`src/rtl/tonegen_multi.sv`:
```
// Purpose: multi-channel square-wave tone generator with timed notes and a PDM mixer.
// Latency: outputs registered; a write takes effect on its own edge, first toggle divider+1 edges later.
// Backpressure: none; every in-range config write is accepted immediately, out-of-range writes are dropped.
module tonegen_multi #(
  parameter int CHANNELS  = 4,
  parameter int DIV_WIDTH = 24,
  parameter int DUR_WIDTH = 24,
  localparam int CW = (CHANNELS > 1) ? $clog2(CHANNELS) : 1,
  localparam int AW = $clog2(2 * CHANNELS + 1)
) (
  input  logic                 clk,
  input  logic                 rst,
  input  logic                 cfg_we,
  input  logic [CW-1:0]        cfg_chan,
  input  logic [DIV_WIDTH-1:0] cfg_divider,
  input  logic [DUR_WIDTH-1:0] cfg_duration,
  output logic [CHANNELS-1:0]  chan_out,
  output logic [CHANNELS-1:0]  chan_active,
  output logic [CHANNELS-1:0]  done,
  output logic                 speaker
);

  logic [DIV_WIDTH-1:0] divider_q [CHANNELS];
  logic [DIV_WIDTH-1:0] divider_d [CHANNELS];
  logic [DIV_WIDTH-1:0] phase_q   [CHANNELS];
  logic [DIV_WIDTH-1:0] phase_d   [CHANNELS];
  logic [DUR_WIDTH-1:0] dur_q     [CHANNELS];
  logic [DUR_WIDTH-1:0] dur_d     [CHANNELS];
  logic [CHANNELS-1:0]  out_d;
  logic [CHANNELS-1:0]  done_d;
  logic [CHANNELS-1:0]  active_d;
  logic [CHANNELS-1:0]  wr_hit;

  logic [AW-1:0] acc_q;
  logic [AW-1:0] pop;
  logic [AW-1:0] mix_sum;

  // Decode the write strobe into a per-channel hit; indices past the last channel never match.
  always_comb begin
    wr_hit = '0;
    for (int i = 0; i < CHANNELS; i++) begin
      wr_hit[i] = cfg_we && (cfg_chan == CW'(i));
    end
  end

  // Per-channel next state: a write beats expiry, expiry beats a toggle.
  always_comb begin
    out_d    = chan_out;
    done_d   = '0;
    active_d = '0;
    for (int i = 0; i < CHANNELS; i++) begin
      divider_d[i] = divider_q[i];
      phase_d[i]   = phase_q[i];
      dur_d[i]     = dur_q[i];
      if (wr_hit[i]) begin
        divider_d[i] = cfg_divider;
        dur_d[i]     = cfg_duration;
        phase_d[i]   = '0;
        out_d[i]     = 1'b0;
      end else if (divider_q[i] == '0) begin
        // Silent channel: hold the waveform low and freeze the duration counter.
        phase_d[i] = '0;
        out_d[i]   = 1'b0;
      end else if (dur_q[i] == DUR_WIDTH'(1)) begin
        // Last cycle of a timed note: stop everything and flag completion.
        divider_d[i] = '0;
        phase_d[i]   = '0;
        dur_d[i]     = '0;
        out_d[i]     = 1'b0;
        done_d[i]    = 1'b1;
      end else begin
        if (dur_q[i] != '0) begin
          dur_d[i] = dur_q[i] - DUR_WIDTH'(1);
        end
        if (phase_q[i] == divider_q[i]) begin
          out_d[i]   = ~chan_out[i];
          phase_d[i] = '0;
        end else begin
          phase_d[i] = phase_q[i] + DIV_WIDTH'(1);
        end
      end
      active_d[i] = (divider_d[i] != '0);
    end
  end

  // Channel state registers; reset silences every channel without a done pulse.
  always_ff @(posedge clk or posedge rst) begin
    if (rst) begin
      for (int i = 0; i < CHANNELS; i++) begin
        divider_q[i] <= '0;
        phase_q[i]   <= '0;
        dur_q[i]     <= '0;
      end
      chan_out    <= '0;
      chan_active <= '0;
      done        <= '0;
    end else begin
      for (int i = 0; i < CHANNELS; i++) begin
        divider_q[i] <= divider_d[i];
        phase_q[i]   <= phase_d[i];
        dur_q[i]     <= dur_d[i];
      end
      chan_out    <= out_d;
      chan_active <= active_d;
      done        <= done_d;
    end
  end

  // Count how many channel outputs are high and add them to the running remainder.
  always_comb begin
    pop = '0;
    for (int i = 0; i < CHANNELS; i++) begin
      pop = pop + AW'(chan_out[i]);
    end
    mix_sum = acc_q + pop;
  end

  // First-order sigma-delta: emit a 1 each time the remainder crosses CHANNELS.
  always_ff @(posedge clk or posedge rst) begin
    if (rst) begin
      acc_q   <= '0;
      speaker <= 1'b0;
    end else if (mix_sum >= AW'(CHANNELS)) begin
      acc_q   <= mix_sum - AW'(CHANNELS);
      speaker <= 1'b1;
    end else begin
      acc_q   <= mix_sum;
      speaker <= 1'b0;
    end
  end

endmodule

```
`config.mk`:
```
export PLATFORM = ihp-sg13g2
export DESIGN_NAME = tonegen_multi
export DESIGN_NICKNAME = d
export VERILOG_FILES = /design/src/rtl/tonegen_multi.sv
export SDC_FILE = /design/constraint.sdc
export NUM_CORES = 1
export LEC_CHECK = 0
export BUFFER_PORTS_ARGS = -buffer_cell sg13g2_buf_2
export CAP_MARGIN = 10
export CORE_ASPECT_RATIO = 1.4
export CORE_MARGIN = 24
export CORE_UTILIZATION = 63
export CTS_BUF_LIST = sg13g2_buf_8
export CTS_CLUSTER_DIAMETER = 200
export DETAILED_ROUTE_END_ITERATION = 8
export PLACE_DENSITY = 0.84
export SYNTH_ARGS = -nofsm -noshare
export SYNTH_HDL_FRONTEND = slang
export SYNTH_SLANG_ARGS = --single-unit
```
`constraint.sdc`:
```
create_clock -name clk -period 7.3 [get_ports clk]
set_input_delay 0.73 -clock clk [delete_from_list [all_inputs] [get_ports clk]]
set_output_delay 0.73 -clock clk [all_outputs]
set_load 0.05 [all_outputs]
```
==> impl_metrics.tcl, run 1 <==
set metrics [dict create \
    detail_route.drc_violations 0 \
    post_dp_cell_area_um2 29600 \
    slew_headroom 0.763 \
    cp_slowest_stage_delay_ns 0.34 \
    syn_area_um2 30200 \
    path_class "input port to flop" \
    cts_tree "built" \
    setup_slack_ns 4.95 \
    finalSetupViolations 0 \
    nNetsFinal 1891 \
    min_path_type "flop to flop" \
    clk_pin_slew_worst_paths_ns 0.03 \
    cpMostUsedCell "buf_1" \
    buffer_ports.inserted 65 \
    totalWireLength_um 55500 \
    total_leakage_power_nw 1170 \
    area_occupied_by_multi_input_gates_um2 12500 \
    grt_pass1_wl_um 86700 \
    dieArea_um2 71600 \
    detailedPlacementHpwl_um 43700 \
    number_of_synthesized_register_bits 305 \
    initial_core_util 0.646 \
    dr.first_iter.drc_count 1113 \
    antenna_found_initial 0 \
    hold_path_startpoint "dur_q[23]$_DFFE_PP0P_" \
    cell_taking_the_most_area_after_synthesis "dfrbpq_1" \
    post_cts.resized_instances 0 \
    setup_skew_after_layout_ns 0.0131 \
    timing.final.max_slew_violations 0 \
    well_tap_count 0 \
    maximum_number_of_pins_on_one_net_before_global_route_repair 9 \
    antenna_cells_inserted 0 \
    final_period_minus_worst_setup_slack_ns 2.35 \
    crit_path_cells "buf_2 -> nor2b_1 -> nor2b_1 -> buf_1 -> buf_1 -> buf_1 -> buf_1 -> buf_1 -> a22oi_1 -> inv_1" \
    ff2ff_path_depth 8 \
    cts_buffers 48 \
    gpl_congestion 0.500 \
    wl_per_cell_um 30.2 \
    drv_fanout 0 \
    synthToLayoutAreaGrowth_pct 1.74 \
    synth.net_count 1855 \
    rr_endpoint "phase_q[8]$_DFF_PP0_" \
    number_of_global_route_vias_before_repair 12500 \
    cts_hold_repair.buffers 0 \
    yosysMostFrequentCell "dfrbpq_1" \
    slowest_stage "nor2b_1" \
    track_usage 0.102 \
    pwr_density_cell_nw_per_um2 137 \
    fmax_mhz 425 \
    synth-warning-count 1 \
    firstDrtPassIters 5 \
    synth.avg_cell_area_um2 16.8 \
    synth_top_cells_by_count "305 x dfrbpq_1, 145 x nand2_1, 145 x nor2_1" \
    synth.area.top_cells "dfrbpq_1 49%, xnor2_1 6.9%, xor2_1 6.1%" \
    totalNegativeSetupSlack_ns 0 \
    synth-main-ff-cell "dfrbpq_1" \
    number_of_hold_violations_in_the_final_report 0 \
    timing.max_cap.violations 0 \
    clockRootBuffer "buf_8" \
    worstSkewPairLatency_ns 0.29 \
    proportion_of_synthesized_chip_area_in_sequential_cells 0.494 \
    critical_path_peak_fanout 8 \
    ios 66 \
    grt_overflow_total 0 \
    synth_cell_type_count 38 \
    timing.hold.worst_path_depth 2 \
    coreArea_um2 46800 \
    finalCoreUtilization 0.657 \
    clkSinkCount 305 \
    r2r_setup_slack_ns 5.12 \
    fraction_of_layout_instances_using_a_drive_strength_above_1 0.0843 \
    ir_drop_mv 2.53 \
    cts_max_path_buffers 3 \
    fillCellCount 2210 \
    critPathCaptureType "flop" \
    fin_crit_sh 0.322 \
    grt_setup_unrepaired "no" \
    via_per_inst 6.97 \
    worstPathArrival_ns 2.53 \
    pre_cts_slack_ns 4.76 \
    synth_top_area_frac 0.494 \
    h-tree-depth 3 \
    run_status "complete, no violations" \
    worstMarginPinSlew_ns 0.595 \
    chipWidth_um 233 \
    startpoint_type "input port" \
    fin_area_um2 30800 \
    post-cts-setup-buffers 0 \
    hold_path_end "dur_q[23]$_DFFE_PP0P_" \
    detail-route-antenna-nets 0 \
    ff_latch_area_um2 14900 \
    fp-row-count 67 \
    crit_required_ns 7.47 \
    fp.dieH_um 307 \
    crit-reg2reg-launch "dur_q[10]$_DFFE_PP0P_" \
    via_count 12800 \
    syn_inst 1802 \
]
critical path: cells and delay by family:
family                 cells  cell delay [ns]
buffers and inverters      7             1.16
AND/OR/NAND/NOR            2             0.51
AO/OA/AOI/OAI              1             0.13
power by group:
part           total (mW)  internal (mW)  switching, mW
clock network       0.907          0.498          0.408
logic               0.505          0.245          0.260
registers            2.81           2.61          0.199
total                4.22           3.35          0.867
cell usage in the layout (no fill, tap or decap), types with 6 or more instances in the layout:
cell        n
xnor2_1   144
nand4_1    61
and2_1     26
nor4_1     70
nor3_1     34
nor2_2     21
a21oi_1    34
nand2_1   145
buf_8      49
nand3b_1   12
and4_1     17
xor2_1    128
dfrbpq_1  305
or2_1       9
nor4_2      9
o21ai_1   125
mux2_1      7
nor2b_1    11
a22oi_1    58
nand3_1    79
buf_2      65
nand2b_1   12
or4_1       6
inv_1     108
or3_1       8
nor2_1    145
buf_1     130
cells by family after synthesis:
logic type	count (synthesis)	share of synthesized area
and+or+nand+nor	677	0.207
buffers and inverters	316	0.0916
xor gates and xnor gates	272	0.131
DFF	305	0.494
AOI/OAI and AO/OA	225	0.0722
muxes	7	0.00420
flip-flops by register name, indices dropped and copies added, names as in the netlist:
| name | flops |
|---|---|
| phase_q | 96 |
| dur_q | 96 |
| done | 4 |
| chan_active | 4 |
| divider_q | 96 |
| acc_q | 4 |
| speaker | 1 |
| chan_out | 4 |
through the flow:
step                      total power [mW]  hold slack (ns)  std cells
after detailed placement              3.32            0.287       1788
after global placement                3.29            0.276       1788
final                                 4.22            0.303       1839
after CTS                             4.21            0.299       1839
after floorplan                       3.25            0.265       1802
after global routing                  4.36            0.309       1839
worst max path at each step:
stage / from / to / slack [ns] / depth (start not counted)
2_1_floorplan: rst / acc_q[0]$_DFF_PP0_ / 1.22 / 1
3_3_place_gp: cfg_we / divider_q[86]$_DFF_PP0_ / 4.88 / 10
3_5_place_dp: cfg_we / divider_q[84]$_DFF_PP0_ / 4.76 / 10
4_1_cts: cfg_we / divider_q[84]$_DFF_PP0_ / 5.05 / 10
5_1_grt: cfg_we / divider_q[76]$_DFF_PP0_ / 4.90 / 10
6_report: cfg_we / divider_q[84]$_DFF_PP0_ / 4.95 / 10
cell type report:
cell class / instances / area share
sequential: 305 / 0.486
inverter: 107 / 0.0189
multi-input combinational: 1181 / 0.407
clock inverter: 2 / 0.000767
timing repair buffer: 195 / 0.0498
clock buffer: 49 / 0.0376
layer usage:
layer,up-vias,GRT usage,routed length [um]
Metal1,6307,-,-
Metal2,5916,0.278,29800
Metal3,580,0.139,21400
Metal4,6,0.00798,4220
Metal5,-,0,38
No activity file was read; power rests on OpenSTA's default activity.
==> run 2: changes to the inputs <==
--- a/config.mk
+++ b/config.mk
@@ -5,15 +5,16 @@
 export SDC_FILE = /design/constraint.sdc
 export NUM_CORES = 1
 export LEC_CHECK = 0
+export ABC_AREA = 1
 export BUFFER_PORTS_ARGS = -buffer_cell sg13g2_buf_2
 export CAP_MARGIN = 10
 export CORE_ASPECT_RATIO = 1.4
 export CORE_MARGIN = 24
-export CORE_UTILIZATION = 63
+export CORE_UTILIZATION = 57
 export CTS_BUF_LIST = sg13g2_buf_8
 export CTS_CLUSTER_DIAMETER = 200
 export DETAILED_ROUTE_END_ITERATION = 8
-export PLACE_DENSITY = 0.84
+export PLACE_DENSITY = 0.8
 export SYNTH_ARGS = -nofsm -noshare
 export SYNTH_HDL_FRONTEND = slang
 export SYNTH_SLANG_ARGS = --single-unit
==> constraint.sdc (replaced) <==
create_clock -name clk -period 2.1 [get_ports clk]
set_input_delay 0.21 -clock clk [delete_from_list [all_inputs] [get_ports clk]]
set_output_delay 0.21 -clock clk [all_outputs]
set_load 0.05 [all_outputs]
==> run 2 against run 1 <==
- register-to-register slack worse by 5.0 ns
- design area up 4.7%
- sequential share of layout area down 2.2 points
- critical path type is now flop to flop
- largest power group unchanged
==> impl_metrics.tcl, run 2 <==
set metrics [dict create \
    fmax_mhz 493 \
    antenna_found_initial 0 \
    clkSinkCount 305 \
    h-tree-depth 3 \
    yosysMostFrequentCell "inv_1" \
    mostFrequentLayoutCells "314 x inv_1, 300 x dfrbpq_1, 221 x nand2_1" \
    detailedPlacementHpwl_um 48600 \
    synth_cell_type_count 33 \
    cp_slowest_stage_delay_ns 0.20 \
    dr.first_iter.drc_count 1220 \
    fp.dieH_um 318 \
    nNetsFinal 2263 \
    wp_buf_inv 1 \
    synth.avg_cell_area_um2 14.7 \
    worstPathArrival_ns 2.20 \
    grt_setup_unrepaired "yes" \
    cell_taking_the_most_area_after_synthesis "dfrbpq_1" \
    cpMostUsedCell "nor2_2" \
    p_int_mw 11.7 \
    power_switching_mw 3.26 \
    fp-row-count 70 \
    slowest_stage "dfrbpq_1" \
    dieArea_um2 76600 \
    pwr-share-comb 0.139 \
    number_of_synthesized_register_bits 305 \
    setup_skew_after_layout_ns 0.0179 \
    startpoint_type "flop" \
    worst_hold_slack_ns 0.121 \
    detail_route_metal3_wl_um 23900 \
    number_of_hold_violations_in_the_final_report 0 \
    worstSkewPairLatency_ns 0.29 \
    pwr_density_cell_nw_per_um2 464 \
    synth.net_count 2066 \
    timing.final.max_slew_violations 0 \
    min_path_type "input port to flop" \
    detail-route-antenna-nets 0 \
    via_count 14900 \
    synth-warning-count 1 \
    grt_overflow_total 0 \
    maximum_number_of_pins_on_one_net_before_global_route_repair 9 \
    metal4_length_um 5610 \
    worstMarginPinSlew_ns 0.354 \
    routedLengthmetal2_um 32700 \
    number_of_global_route_vias_before_repair 13700 \
    via_per_inst 6.72 \
    total_leakage_power_nw 1340 \
    finalSetupViolations 0 \
    syn_inst 2013 \
    syn_area_um2 29700 \
    critical_path_peak_fanout 8 \
    timing.max_cap.violations 0 \
    critPathCaptureType "flop" \
    detail_route.drc_violations 0 \
    setup_slack_ns 0.0702 \
    share_clk_of_total_power 0.212 \
    clockRootBuffer "buf_8" \
    synth-main-ff-cell "dfrbpq_1" \
    wl_per_cell_um 28.2 \
    buffer_ports.inserted 65 \
    ir_drop_mv 12.4 \
    drv_fanout 0 \
    path_class "flop to flop" \
    track_usage 0.104 \
    cts_max_path_buffers 3 \
    final_period_minus_worst_setup_slack_ns 2.03 \
    clk_pin_slew_worst_paths_ns 0.03 \
    cts_buffers 48 \
    coreArea_um2 50900 \
    slew_headroom 0.859 \
    timing.critical_path.max_delay_family "simple AND/OR/NAND/NOR gates" \
    firstDrtPassIters 5 \
    layout_commonest_cell "inv_1" \
    gpl_congestion 0.516 \
    grt_pass1_wl_um 94500 \
    fillCellCount 2544 \
    initial_core_util 0.583 \
    crit_required_ns 2.27 \
    cts_tree "built" \
    well_tap_count 0 \
    switching_share 0.218 \
    antenna_cells_inserted 0 \
    power_frac_seq 0.649 \
    synth.area.top_cells "dfrbpq_1 50%, inv_1 5.8%, nand2_1 5.6%" \
    totalWireLength_um 62300 \
    crit_path_cells "nor2_2 -> nand3_1 -> nor2_2 -> nand2_2 -> nor2_2 -> nand2_2 -> nor2b_2 -> nand3_1 -> nor2_2 -> nand3_1 -> nor2_2 -> nand2b_1 -> nand2_2 -> nand2_2 -> buf_8 -> o21ai_1 -> o21ai_1" \
    synth_top_cells_by_count "315 x inv_1, 305 x dfrbpq_1, 231 x nand2_1" \
    reg_top3 "divider_q: 96 flops, dur_q: 96 flops, phase_q: 96 flops" \
    chipWidth_um 241 \
    fin_crit_sh 0.967 \
    synthToLayoutAreaGrowth_pct 8.50 \
    synth_top_area_frac 0.503 \
    pre_cts_slack_ns 0.0352 \
    fraction_of_layout_instances_using_a_drive_strength_above_1 0.103 \
    ios 66 \
    proportion_of_synthesized_chip_area_in_sequential_cells 0.503 \
    run_status "complete, no violations" \
]
## run 2: cell types whose count changed after synthesis, moves of 20 or more
| cell | previous run | this run |
|---|---|---|
| inv_1 | 107 | 315 |
| xor2_1 | 128 | 36 |
| a22oi_1 | 58 | 119 |
| buf_1 | 122 | 94 |
| nor4_1 | 70 | 40 |
| xnor2_1 | 144 | 74 |
| nand2_1 | 145 | 231 |
| nor2_1 | 145 | 221 |
| nand2_2 | 2 | 22 |
| buf_2 | 41 | 12 |
| a21oi_1 | 34 | 68 |
| nor3_1 | 34 | 112 |
## run 2: power groups by stage
stage          combinational (mW)  clock, mW  sequential (mW)
2_1_floorplan                1.61          0             9.51
3_3_place_gp                 1.92          0             9.72
3_5_place_dp                 2.00          0             9.75
4_1_cts                      2.01       3.17             9.69
5_1_grt                      2.32       3.38             9.78
6_report                     2.08       3.17             9.71
## run 2: cell families after synthesis
logic type                count (synthesis)  share of synthesized area
DFF                                     305                      0.503
buffers and inverters                   432                     0.0905
xor gates and xnor gates                110                     0.0538
and+or+nand+nor                         847                      0.246
AOI/OAI and AO/OA                       319                      0.107
## run 2: worst min-delay path: stages
cell and delay [ns]:
buf_2 0.07, nor2_1 0.06, a21oi_1 0.03
## run 2: layout make-up
cell class              instances  area (um^2)  share of cell area
multi-input cells            1276        12200               0.378
flip-flops and latches        305        15000               0.464
clock buffers                  49         1160              0.0359
clock inverters                 2         23.6            0.000732
inverters                     316         1730              0.0537
repair buffers                263         2190              0.0679
## run 2: per-layer routing
| layer | share of wire | track usage |
|---|---|---|
| Metal2 | 0.53 | 0.276 |
| Metal3 | 0.38 | 0.144 |
| Metal4 | 0.090 | 0.00990 |
| Metal5 | 0.00047 | 0 |
## run 2: stage by stage
stage                     power (mW)  TNS [ns]  area [um^2]  utilization  std cells
after floorplan                 11.1         0        29700            -       2013
after global placement          11.6         0        30500        0.600       2119
after detailed placement        11.8         0        30500        0.600       2119
after CTS                       14.9         0        31700        0.623       2170
after global routing            15.5    -0.513        32200        0.632       2211
final                           15.0         0        32200        0.632       2211
## run 2: final timing paths
kind | startpoint | to | slack, ns | cells after the start
max reg2reg | dur_q[1]$_DFFE_PP0P_ | dur_q[10]$_DFFE_PP0P_ | 0.07 | 17
min reg2reg | acc_q[3]$_DFF_PP0_ | acc_q[3]$_DFF_PP0_ | 0.29 | 1
max in group asynchronous | rst | dur_q[6]$_DFFE_PP0P_ | 1.17 | 5
min in group asynchronous | rst | phase_q[80]$_DFF_PP0_ | 0.18 | 2
min | cfg_duration[3] | dur_q[75]$_DFFE_PP0P_ | 0.12 | 3
max | dur_q[1]$_DFFE_PP0P_ | dur_q[10]$_DFFE_PP0P_ | 0.07 | 17
## run 2: what timing repair did
| item | CTS | global route |
|---|---|---|
| hold buffers | 0 | 0 |
| endpoints found under the setup margin | 0 | 94 |
| resized for setup | 0 | 36 |
| setup buffers | 0 | 41 |
==> run 3: changes to the inputs <==
--- a/config.mk
+++ b/config.mk
@@ -15,6 +15,8 @@
 export CTS_CLUSTER_DIAMETER = 200
 export DETAILED_ROUTE_END_ITERATION = 8
 export PLACE_DENSITY = 0.8
+export RECOVER_POWER = 50
+export SETUP_SLACK_MARGIN = 0.02
 export SYNTH_ARGS = -nofsm -noshare
 export SYNTH_HDL_FRONTEND = slang
 export SYNTH_SLANG_ARGS = --single-unit
==> run 3 against run 2 <==
- maximum frequency up 0.91%
- clock skew down 0.00082 ns
- via count about the same
- final cell count about the same
- worst hold slack about the same
- sequential share of layout area up 0.054 points
- die area unchanged
- highest routed layer unchanged
- global-route usage about the same
- non-clock buffer count up 2
- critical path type unchanged
==> impl_metrics.tcl, run 3 (same netlist as run 2, synthesis figures left out) <==
set metrics [dict create \
    layout_commonest_cell "inv_1" \
    worstSkewPairLatency_ns 0.29 \
    fp.dieH_um 318 \
    antenna_found_initial 0 \
    path_depth 17 \
    crit_required_ns 2.27 \
    wp_buf_inv 1 \
    gpl_congestion 0.516 \
    number_of_global_route_vias_before_repair 13700 \
    final_period_minus_worst_setup_slack_ns 2.01 \
    startpoint_type "flop" \
    reg_top3 "divider_q: 96 flops, dur_q: 96 flops, phase_q: 96 flops" \
    fraction_of_layout_instances_using_a_drive_strength_above_1 0.0962 \
    timing.max_cap.violations 0 \
    path_class "flop to flop" \
    post_dp_cell_area_um2 30500 \
    firstDrtPassIters 5 \
    min_path_type "input port to flop" \
    clk_pin_slew_worst_paths_ns 0.03 \
    setup_slack_ns 0.0885 \
    grt_overflow_total 0 \
    ios 66 \
    worst_setup_path_startpoint "dur_q[1]$_DFFE_PP0P_" \
    ff_latch_area_um2 14900 \
    chipWidth_um 241 \
    share_clk_of_total_power 0.212 \
    clockRootBuffer "buf_8" \
    timing.critical_path.max_delay_family "simple AND/OR/NAND/NOR gates" \
    cts_buffers 48 \
    cp_slowest_stage_delay_ns 0.20 \
    detail-route-antenna-nets 0 \
    cpMostUsedCell "nor2_2" \
    crit-reg2reg-launch "dur_q[1]$_DFFE_PP0P_" \
    mostFrequentLayoutCells "313 x inv_1, 301 x dfrbpq_1, 224 x nand2_1" \
    power_switching_mw 3.25 \
    dr.first_iter.drc_count 1118 \
    well_tap_count 0 \
    maximum_number_of_pins_on_one_net_before_global_route_repair 9 \
    nNetsFinal 2265 \
    totalWireLength_um 62200 \
    timing.final.max_slew_violations 0 \
    pwr-share-comb 0.138 \
    power_frac_seq 0.650 \
    fmax_mhz 497 \
    slowest_stage "dfrbpq_1" \
    dieArea_um2 76600 \
    total_leakage_power_nw 1340 \
    via_count 14900 \
    critical_path_capture_point "dur_q[10]$_DFFE_PP0P_" \
    r2r_setup_slack_ns 0.09 \
    initial_core_util 0.583 \
    pre_cts_slack_ns 0.0352 \
    critPathCaptureType "flop" \
    crit_path_cells "nor2_2 -> nand3_1 -> nor2_2 -> nand2_2 -> nor2_2 -> nand2_2 -> nor2b_2 -> nand3_1 -> nor2_2 -> nand3_1 -> nor2_2 -> nand2b_1 -> nand2_2 -> nand2_2 -> buf_8 -> o21ai_1 -> o21ai_1" \
    finalSetupViolations 0 \
    ff2ff_path_depth 17 \
    area_occupied_by_multi_input_gates_um2 12100 \
    run_status "complete, no violations" \
    setup_skew_after_layout_ns 0.0171 \
    buffer_ports.inserted 65 \
    cts_tree "built" \
    worstPathArrival_ns 2.18 \
    pwr_density_cell_nw_per_um2 465 \
    detail_route.drc_violations 0 \
    drv_fanout 0 \
    worstMarginPinSlew_ns 0.362 \
    antenna_cells_inserted 0 \
    h-tree-depth 3 \
    coreArea_um2 50900 \
    fp-row-count 70 \
    grt_pass1_wl_um 94500 \
    detailedPlacementHpwl_um 48600 \
    ir_drop_mv 12.1 \
    wl_per_cell_um 28.1 \
    number_of_hold_violations_in_the_final_report 0 \
    via_per_inst 6.71 \
    switching_share 0.217 \
    cts_max_path_buffers 3 \
    fin_crit_sh 0.958 \
    fillCellCount 2551 \
    finalCoreUtilization 0.632 \
    fin_area_um2 32200 \
    critical_path_peak_fanout 8 \
    p_int_mw 11.7 \
    rr_endpoint "dur_q[10]$_DFFE_PP0P_" \
    clkSinkCount 305 \
    track_usage 0.104 \
    synthToLayoutAreaGrowth_pct 8.35 \
    slew_headroom 0.856 \
]
run 3: changes by cell type in the layout (fill, tap and decap cells not counted), sizes merged:
cell / change
buf: +2
run 3: routing by layer:
layer,global-route usage,wire [um]
Metal2,0.277,32300
Metal3,0.144,23900
Metal4,0.00990,5890
Metal5,0,112
run 3: worst min-delay path, cell delays in order:
cell	delay [ns]
buf_2	0.07
nor2_1	0.06
a21oi_1	0.03
run 3: worst min-delay path by stage:
| stage | start | end | slack, ns | cells after the start |
|---|---|---|---|---|
| global route | cfg_duration[3] | dur_q[75]$_DFFE_PP0P_ | 0.09 | 3 |
| global placement | acc_q[3]$_DFF_PP0_ | acc_q[3]$_DFF_PP0_ | 0.27 | 1 |
| finish | cfg_duration[3] | dur_q[75]$_DFFE_PP0P_ | 0.12 | 3 |
| detailed placement | acc_q[3]$_DFF_PP0_ | acc_q[3]$_DFF_PP0_ | 0.28 | 1 |
| floorplan | dur_q[67]$_DFFE_PP0P_ | dur_q[67]$_DFFE_PP0P_ | 0.26 | 2 |
| CTS | cfg_duration[3] | dur_q[75]$_DFFE_PP0P_ | 0.09 | 3 |
run 3: layout make-up:
type                       count  share of cell area
sequential                   305               0.465
multi-input combinational   1276               0.378
timing repair buffer         265              0.0673
inverter                     316              0.0537
clock buffer                  49              0.0359
clock inverter                 2            0.000733
run 3: power groups by stage:
| stage | Combinational (mW) | Clock (mW) | Sequential, mW |
|---|---|---|---|
| after floorplan | 1.61 | 0 | 9.51 |
| after global placement | 1.92 | 0 | 9.72 |
| after detailed placement | 2.00 | 0 | 9.75 |
| after CTS | 2.01 | 3.17 | 9.69 |
| after global routing | 2.31 | 3.38 | 9.78 |
| final | 2.06 | 3.17 | 9.71 |
run 3: metrics by stage:
step | TNS [ns] | instances | power, mW | hold WS, ns
floorplan | 0 | 2013 | 11.1 | 0.264
global placement | 0 | 2119 | 11.6 | 0.274
detailed placement | 0 | 2119 | 11.8 | 0.282
CTS | 0 | 2171 | 14.9 | 0.0910
global route | -0.101 | 2213 | 15.5 | 0.0925
finish | 0 | 2213 | 14.9 | 0.120
run 3: timing repair:
action | 4_1_cts | 5_1_grt
pin swaps | 0 | 25
hold buffers | 0 | 0
gates cloned | 0 | 0
setup endpoints to repair | 1 | 101
resized for setup | 0 | 33
setup buffers | 1 | 42
